### src/rtl/recursion_unit_arbiter.sv
// Round-robin front end that shares one start/ready handshaked arithmetic
// unit between NREQ requesters. Each requester keeps a one-deep request slot
// with its own operand buffer and result register.
module recursion_unit_arbiter #(
  parameter int BW          = 16,
  parameter int NREQ        = 4,
  parameter int IDW         = 2,
  parameter int ACK_TIMEOUT = 8
) (
  input  logic                 CLK,
  input  logic                 RST,
  input  logic [NREQ-1:0]      ST,
  output logic [NREQ-1:0]      RD,
  input  logic [NREQ*BW-1:0]   IN0,
  input  logic [NREQ*BW-1:0]   IN1,
  output logic [NREQ*BW-1:0]   RES,
  output logic                 FU_ST,
  input  logic                 FU_RD,
  output logic [BW-1:0]        FU_IN0,
  output logic [BW-1:0]        FU_IN1,
  input  logic [BW-1:0]        FU_RES,
  output logic [IDW-1:0]       GNT,
  output logic                 BUSY,
  output logic                 ERR
);

  localparam int CW = $clog2(ACK_TIMEOUT) + 1;

  typedef enum logic [1:0] {
    S_IDLE,
    S_WAIT_ACK,
    S_WAIT_DONE
  } state_t;

  state_t           state_q, state_nxt;
  logic [NREQ-1:0]  st_q;
  logic [NREQ-1:0]  pending_q;
  logic [NREQ-1:0]  new_req;
  logic [NREQ-1:0]  done_mask;
  logic [BW-1:0]    op0_buf [NREQ];
  logic [BW-1:0]    op1_buf [NREQ];
  logic [IDW-1:0]   rr_q;
  logic [IDW-1:0]   sel;
  logic             found;
  logic [CW-1:0]    cnt_q;
  logic             do_grant;
  logic             do_done;
  logic             do_timeout;

  // A requester is ready whenever it has nothing queued or in flight.
  assign RD = ~pending_q;

  // Previous ST sample; keeps running in reset so a held ST is not a new edge.
  always_ff @(posedge CLK) begin
    // NOTE: registers are always assigned with <= so every flop samples the
    // pre-edge value of every other flop, independent of process order.
    st_q <= ST;
  end

  // Per-requester new-request detect and completion mask.
  always_comb begin
    new_req   = '0;
    done_mask = '0;
    for (int i = 0; i < NREQ; i++) begin
      new_req[i]   = ST[i] & ~st_q[i] & ~pending_q[i];
      done_mask[i] = do_done && (GNT == IDW'(i));
    end
  end

  // Round-robin pick: first pending index at or above the rr pointer, wrapping.
  always_comb begin
    found = 1'b0;
    sel   = '0;
    for (int k = 0; k < NREQ; k++) begin
      if (!found && pending_q[(int'(rr_q) + k) % NREQ]) begin
        found = 1'b1;
        sel   = IDW'((int'(rr_q) + k) % NREQ);
      end
    end
  end

  // State register.
  always_ff @(posedge CLK) begin
    if (!RST) state_q <= S_IDLE;
    else      state_q <= state_nxt;
  end

  // Next-state and one-cycle action strobes.
  always_comb begin
    // NOTE: every output of this block gets a default first, so no path
    // through the case leaves a value unassigned and no latch is inferred.
    state_nxt  = state_q;
    do_grant   = 1'b0;
    do_done    = 1'b0;
    do_timeout = 1'b0;
    unique case (state_q)
      S_IDLE: begin
        if (found) begin
          do_grant  = 1'b1;
          state_nxt = S_WAIT_ACK;
        end
      end
      S_WAIT_ACK: begin
        if (!FU_RD) begin
          state_nxt = S_WAIT_DONE;
        end else if (cnt_q == CW'(ACK_TIMEOUT - 1)) begin
          do_timeout = 1'b1;
          do_done    = 1'b1;
          state_nxt  = S_IDLE;
        end
      end
      S_WAIT_DONE: begin
        if (FU_RD) begin
          do_done   = 1'b1;
          state_nxt = S_IDLE;
        end
      end
      default: state_nxt = S_IDLE;
    endcase
  end

  // Operand capture on an accepted request edge.
  always_ff @(posedge CLK) begin
    // NOTE: the operand buffers have no reset; a slot is always written on
    // request capture before the grant logic can read it.
    for (int i = 0; i < NREQ; i++) begin
      if (RST && new_req[i]) begin
        op0_buf[i] <= IN0[i*BW +: BW];
        op1_buf[i] <= IN1[i*BW +: BW];
      end
    end
  end

  // Pending slots, unit handshake, writeback and status flags.
  always_ff @(posedge CLK) begin
    if (!RST) begin
      pending_q <= '0;
      RES       <= '0;
      FU_ST     <= 1'b0;
      FU_IN0    <= '0;
      FU_IN1    <= '0;
      GNT       <= '0;
      BUSY      <= 1'b0;
      ERR       <= 1'b0;
      rr_q      <= '0;
      cnt_q     <= '0;
    end else begin
      pending_q <= (pending_q | new_req) & ~done_mask;

      if (do_grant) begin
        GNT    <= sel;
        FU_IN0 <= op0_buf[sel];
        FU_IN1 <= op1_buf[sel];
        FU_ST  <= 1'b1;
        BUSY   <= 1'b1;
        cnt_q  <= '0;
      end

      // Unit acknowledged: drop start, operands stay put until completion.
      if (state_q == S_WAIT_ACK && !FU_RD) FU_ST <= 1'b0;

      if (state_q == S_WAIT_ACK && FU_RD && !do_timeout) cnt_q <= cnt_q + 1'b1;

      if (do_timeout) ERR <= 1'b1;

      if (do_done) begin
        FU_ST <= 1'b0;
        BUSY  <= 1'b0;
        rr_q  <= (GNT == IDW'(NREQ - 1)) ? '0 : GNT + 1'b1;
      end

      for (int i = 0; i < NREQ; i++) begin
        if (done_mask[i]) RES[i*BW +: BW] <= FU_RES;
      end
    end
  end

endmodule

### config.mk
export PLATFORM = ihp-sg13g2
export DESIGN_NAME = recursion_unit_arbiter
export DESIGN_NICKNAME = d
export VERILOG_FILES = /design/src/rtl/recursion_unit_arbiter.sv
export SDC_FILE = /design/constraint.sdc
export NUM_CORES = 1
export LEC_CHECK = 0
export ABC_AREA = 1
export BUFFER_PORTS_ARGS = -buffer_cell sg13g2_buf_2
export CELL_PAD_IN_SITES_DETAIL_PLACEMENT = 1
export CELL_PAD_IN_SITES_GLOBAL_PLACEMENT = 1
export CORE_ASPECT_RATIO = 1.4
export CORE_MARGIN = 20
export CORE_UTILIZATION = 35
export CTS_CLUSTER_DIAMETER = 50
export DETAILED_ROUTE_END_ITERATION = 12
export GPL_TIMING_DRIVEN = 0
export PLACE_DENSITY = 0.65
export SLEW_MARGIN = 20
export SYNTH_ARGS = -nofsm -noshare
export SYNTH_HDL_FRONTEND = slang
export SYNTH_SLANG_ARGS = --single-unit
### constraint.sdc
create_clock -name CLK -period 1.7 [get_ports CLK]
set_input_delay 0.17 -clock CLK [delete_from_list [all_inputs] [get_ports CLK]]
set_output_delay 0.17 -clock CLK [all_outputs]
set_load 0.05 [all_outputs]
==> impl_metrics.json, run 1 <==
{
  "yosysSeqAreaShare_pct": 58.3,
  "min_period_ns": 1.70,
  "cp.required_ns": 1.85,
  "finalCritPeriodShare_pct": 100,
  "antenna_left": 0,
  "slew_violations": 0,
  "clkLatencyLatePin_ns": 0.27,
  "clock-root-buffer": "buf_16",
  "syn_avg_cell_area_sq_um": 18.3,
  "fin_total_pwr_mw": 18.4,
  "outcome": "finished with violations",
  "rsz0062_at_grt": "yes",
  "cts_tree": "built",
  "vias": 9605,
  "wl_microns": 59400,
  "critPathCaptureType": "register",
  "path_clk_slew_ns": 0.02,
  "synth_seq_cells": 245,
  "holdPathStages": 3,
  "grt_remaining_overflow": 0,
  "max_slew_margin_pct": 83.6,
  "finalNetCount": 1931,
  "start_util_pct": 35.5,
  "power_density_nw_per_um2": 637,
  "die_w_microns": 245,
  "dr.pass1.iters": 4,
  "num_tap_cells": 0,
  "io_pins": 256,
  "grt_pass1_vias": 10493,
  "dieArea_sq_um": 80100,
  "hold_violations": 0,
  "routabilityCongestion": 0.554,
  "std_cell_rows": 75,
  "cts_buffer_depth": 3,
  "grt_pass1_wl_microns": 84500,
  "fin_ws_ns": -0.00139,
  "yosysWarnings": 1,
  "cts.sinks": 245,
  "start_kind": "register",
  "skew_ns": 0.00678,
  "syn_area_sq_um": 20600,
  "tightest_slew_ns": 0.411,
  "finalSetupViolCount": 1,
  "p_leak_nw": 1880,
  "max-vdd-ir-drop_v": 0.0116,
  "path_class": "reg2reg",
  "core_area_sq_um": 58000,
  "rr_worst_depth": 16,
  "crit_path_max_fanout": 8,
  "synthTopCellsByArea": "dfrbpq_1, mux2_1, a21oi_1",
  "cts_buffers": 48,
  "n_antenna_cell": 0,
  "grt_max_degree": 9,
  "hold_ws_ns": 0.0829,
  "crit_arrival_ns": 1.85,
  "antenna_found_initial": 0,
  "hold_path_class": "in2reg",
  "finalSetupTns_ns": -0.00139,
  "dp_hpwl_microns": 48200,
  "wire_per_inst_microns": 32.9,
  "cap_violations": 0,
  "drv_fanout": 0,
  "layout_common_cells": "buf_2, tiehi, dfrbpq_1",
  "synthCells": 1127,
  "fin_util_pct": 49.7,
  "synth.distinct_cells": 27,
  "final_common_cell": "buf_2",
  "place_area_sq_um": 25200,
  "timing.fmax_ghz": 0.588,
  "yosys.area.top_type": "dfrbpq_1",
  "portBuffers": 254,
  "dr.first_iter.drc_count": 434,
  "grt.total_usage_pct": 9.66,
  "failed_checks": "setup timing",
  "area_growth_pct": 40.0,
  "drive_gt1_share_pct": 28.6,
  "htree_levels": 3,
  "fin_area_sq_um": 28800,
  "yosys.area.top_type_share_pct": 58.3,
  "drc": 0,
  "vias_per_cell": 5.32,
  "synth-main-ff-cell": "dfrbpq_1",
  "die_height_microns": 327
}
==> repair_timing <==
action / 4_1_cts / 5_1_grt
hold buffers: 4 / 0
setup endpoints to repair: 47 / 115
gates resized for setup: 71 / 74
cloned: 0 / 0
pin swaps: 16 / 27
endpoints found under the hold margin: 4 / 0
setup buffers: 25 / 9
==> cell usage after synthesis (all sizes together) (4+ instances only) <==
cell and instances:
a21oi 128, buf 79, dfrbpq 245, inv 85, mux2 84, nand2 171, nand2b 14, nand3 120
nand3b 4, nor2 71, nor2b 35, nor3 9, o21ai 78
==> registers in the layout (all words and copies together) (netlist names), 4 cells and up <==
signal     count
FU_IN0        16
FU_IN1        16
RES           64
cnt_q          4
op0_buf       64
op1_buf       64
pending_q      4
st_q           4
==> kinds of logic (layout without fill, tap and decap cells) <==
group	after synthesis	in the layout	synth area share, %
compound gates	206	206	9.08
mux	84	84	7.40
flops	245	245	58.3
buf+inv	164	599	7.42
simple gates	425	425	17.6
other cells	1	245	0.0353
xor+xnor	2	2	0.141
==> where the power goes <==
part | total, mW | internal [mW] | switching (mW)
Sequential | 9.09 | 8.81 | 0.275
Combinational | 2.75 | 1.26 | 1.49
Clock | 6.53 | 4.47 | 2.07
Total | 18.4 | 14.5 | 3.83
==> worst max-delay path: stages (launching register included) <==
cell      delay, ns
dfrbpq_2       0.19
buf_8          0.08
buf_16         0.07
xnor2_1        0.15
nand2_2        0.11
inv_2          0.04
nor2_2         0.03
nand2_2        0.04
nand3_1        0.10
buf_8          0.11
buf_4          0.08
buf_2          0.09
buf_8          0.09
nand3b_1       0.04
nand3_1        0.16
nor2b_2        0.14
nor2b_2        0.04
==> per-layer routing <==
layer   share of wire (%)  wire length (microns)  up-vias  global-route usage [%]
Metal1                  -                      -     5039                       -
Metal2                 55                  32900     4436                    25.1
Metal3                 42                  25200      130                    14.6
Metal4                2.2                   1320        0                   0.169
Metal5                  0                      0        -                       0
==> layout make-up <==
cell class,instances,area [sq um]
timing repair buffer,360,3830
clock buffer,54,2340
tie,245,1780
inverter,85,475
clock inverter,22,156
sequential,245,12000
multi-input combinational,717,7170
buffer,78,1070
fill,3851,29200
==> worst paths after layout <==
| path | startpoint | to | slack (ns) |
|---|---|---|---|
| worst max register to register | rr_q[0]$_SDFFE_PN0P_ | FU_IN0[0]$_SDFFE_PN0P_ | -0.001 |
| worst min register to register | cnt_q[3]$_SDFFE_PN0P_ | cnt_q[3]$_SDFFE_PN0P_ | 0.28 |
| worst max-delay path | rr_q[0]$_SDFFE_PN0P_ | FU_IN0[0]$_SDFFE_PN0P_ | -0.001 |
| worst min-delay path | IN1[35] | op1_buf[2][3]$_DFFE_PP_ | 0.08 |
==> per-stage QoR <==
step | worst slack, ns | instances
after global placement | -0.0739 | 1625
after global routing | -0.130 | 1806
after floorplan | 0.246 | 1371
after detailed placement | -0.916 | 1694
final | -0.00139 | 1806
after CTS | -0.0631 | 1799
No activity file was read; power rests on OpenSTA's default activity.
==> inputs of run 2 (changes only) <==
- CELL_PAD_IN_SITES_DETAIL_PLACEMENT: 1 -> 0
==> run 2 against run 1 <==
  * The flow now finishes without violations
  * Hold slack lost 0.0018 ns
  * Critical path type unchanged
  * Fmax grew 0.37%
  * Critical path depth shrank 1
  * Die area is the same
==> impl_metrics.json, run 2 (synthesis results as in run 1) <==
{
  "outcome": "finished, final reports clean",
  "io_pins": 256,
  "max_slew_margin_pct": 85.0,
  "core_area_sq_um": 58000,
  "antenna_found_initial": 0,
  "regToRegStartpoint": "rr_q[0]$_SDFFE_PN0P_",
  "clock-root-buffer": "buf_16",
  "path_class": "reg2reg",
  "place_inst": 1694,
  "fin_util_pct": 49.6,
  "hold_path_class": "in2reg",
  "dp_hpwl_microns": 46600,
  "cp_cell_sequence": "buf_8, buf_16, xnor2_1, nand2_2, nand3_1, nand3_1, buf_8, nand2_2, buf_16, buf_16, buf_16, nand2b_1, nand3_1, nor2b_2, nor2b_2",
  "wl_microns": 57200,
  "critPathTopFamily": "simple AND/OR/NAND/NOR gates",
  "crit_path_max_fanout": 8,
  "std_cell_rows": 75,
  "die_height_microns": 327,
  "dr.first_iter.drc_count": 445,
  "timing.fmax_ghz": 0.590,
  "swShare_pct": 20.6,
  "min_period_ns": 1.70,
  "cts.sinks": 245,
  "pwr-share-comb_pct": 14.9,
  "cts_buffer_depth": 3,
  "n_antenna_cell": 0,
  "crit_top_cell": "buf_16",
  "cap_violations": 0,
  "cp.buffers_inverters": 6,
  "grt_remaining_overflow": 0,
  "start_kind": "register",
  "grt_pass1_wl_microns": 81000,
  "drive_gt1_share_pct": 27.7,
  "final_common_cell": "buf_2",
  "instances_no_fill": 1803,
  "finalCritPeriodShare_pct": 99.7,
  "p_leak_nw": 2020,
  "routabilityCongestion": 0.554,
  "cp.required_ns": 1.85,
  "max_stage_delay_ns": 0.18,
  "max-vdd-ir-drop_v": 0.0276,
  "area_growth_pct": 39.8,
  "layout_common_cells": "buf_2, tiehi, dfrbpq_1",
  "critPathCaptureType": "register",
  "hold_start": "IN0[8]",
  "reg_top3": "RES x64, op0_buf x64, op1_buf x64",
  "hold_violations": 0,
  "grt.total_usage_pct": 9.33,
  "rsz0062_at_grt": "yes",
  "vias_per_cell": 5.25,
  "path_clk_slew_ns": 0.02,
  "cts_tree": "built",
  "cts_buffers": 45,
  "clkLatencyLatePin_ns": 0.27,
  "drv_fanout": 0,
  "drc": 0,
  "wire_per_inst_microns": 31.7,
  "vias": 9462,
  "skew_ns": 0.00637,
  "cpMaxStageDelayCell": "dfrbpq_2",
  "internal_power_mw": 14.5,
  "finalSetupTns_ns": 0,
  "tightest_slew_ns": 0.375,
  "n_fill_cell": 3409,
  "finalSetupViolCount": 0,
  "switchingPower_mw": 3.75,
  "grt_max_degree": 9,
  "dr.pass1.iters": 4,
  "power.share.clock_pct": 35.2,
  "dieArea_sq_um": 80100,
  "crit_arrival_ns": 1.84,
  "slew_violations": 0,
  "startpoint": "rr_q[0]$_SDFFE_PN0P_",
  "portBuffers": 254,
  "grt_pass1_vias": 10205,
  "die_w_microns": 245,
  "antenna_left": 0,
  "htree_levels": 3,
  "start_util_pct": 35.5,
  "finalNetCount": 1932,
  "power_density_nw_per_um2": 633,
  "hold_ws_ns": 0.0811,
  "pwr-share-seq_pct": 49.8,
  "num_tap_cells": 0
}
run 2: layout make-up:
type	count	area, sq um	share of cell area [%]
flip-flops and latches	245	12000	41.7
multi-input cells	717	7140	24.8
repair buffers	366	3830	13.3
clock buffers	53	2320	8.05
tie cells	245	1780	6.18
plain buffers	76	1110	3.87
inverters	85	474	1.65
clock inverters	16	114	0.397
run 2: metal layers:
layer / part of all wire (%) / routed length (microns) / global-route usage, %
Metal3: 43 / 24800 / 14.3
Metal5: 0 / 0 / 0
Metal2: 55 / 31400 / 24.1
Metal4: 1.7 / 969 / 0.0490
run 2: repair_timing:
action                                  4_1_cts  5_1_grt
hold endpoints to repair                      4        0
hold buffers                                  4        0
setup buffers                                27       13
gates cloned                                  0        0
endpoints found under the setup margin       47      118
pin swaps                                    17       27
gates resized for setup                      67       81
run 2: worst paths after layout:
check | slack [ns] | cells past startpoint | end
min reg2reg | 0.28 | 2 | cnt_q[3]$_SDFFE_PN0P_
max | 0.005 | 15 | FU_IN0[2]$_SDFFE_PN0P_
max reg2reg | 0.005 | 15 | FU_IN0[2]$_SDFFE_PN0P_
min | 0.08 | 3 | op0_buf[0][8]$_DFFE_PP_
run 2: power by group through the flow:
stage / Clock (mW) / Combinational [mW] / Sequential (mW)
3_5_place_dp: 0 / 2.37 / 9.14
4_1_cts: 6.47 / 2.54 / 9.09
6_report: 6.42 / 2.72 / 9.08
2_1_floorplan: 0 / 1.29 / 9.34
5_1_grt: 6.69 / 2.97 / 9.14
3_3_place_gp: 0 / 2.25 / 9.12
run 2: metrics by stage:
stage	cell area [sq um]	power, mW	setup slack [ns]
2_1_floorplan	22400	10.6	0.246
4_1_cts	28200	18.1	-0.0485
3_3_place_gp	24700	11.4	-0.0739
5_1_grt	28800	18.8	-0.0772
6_report	28800	18.2	0.00495
3_5_place_dp	25200	11.5	-0.930
run 2: worst reg2reg max path, stage by stage (launching register included):
cell and delay [ns]:
dfrbpq_2 0.18, buf_8 0.08, buf_16 0.07, xnor2_1 0.14, nand2_2 0.08, nand3_1 0.13, nand3_1 0.09, buf_8 0.09
nand2_2 0.08, buf_16 0.11, buf_16 0.08, buf_16 0.08, nand2b_1 0.04, nand3_1 0.16, nor2b_2 0.14, nor2b_2 0.04
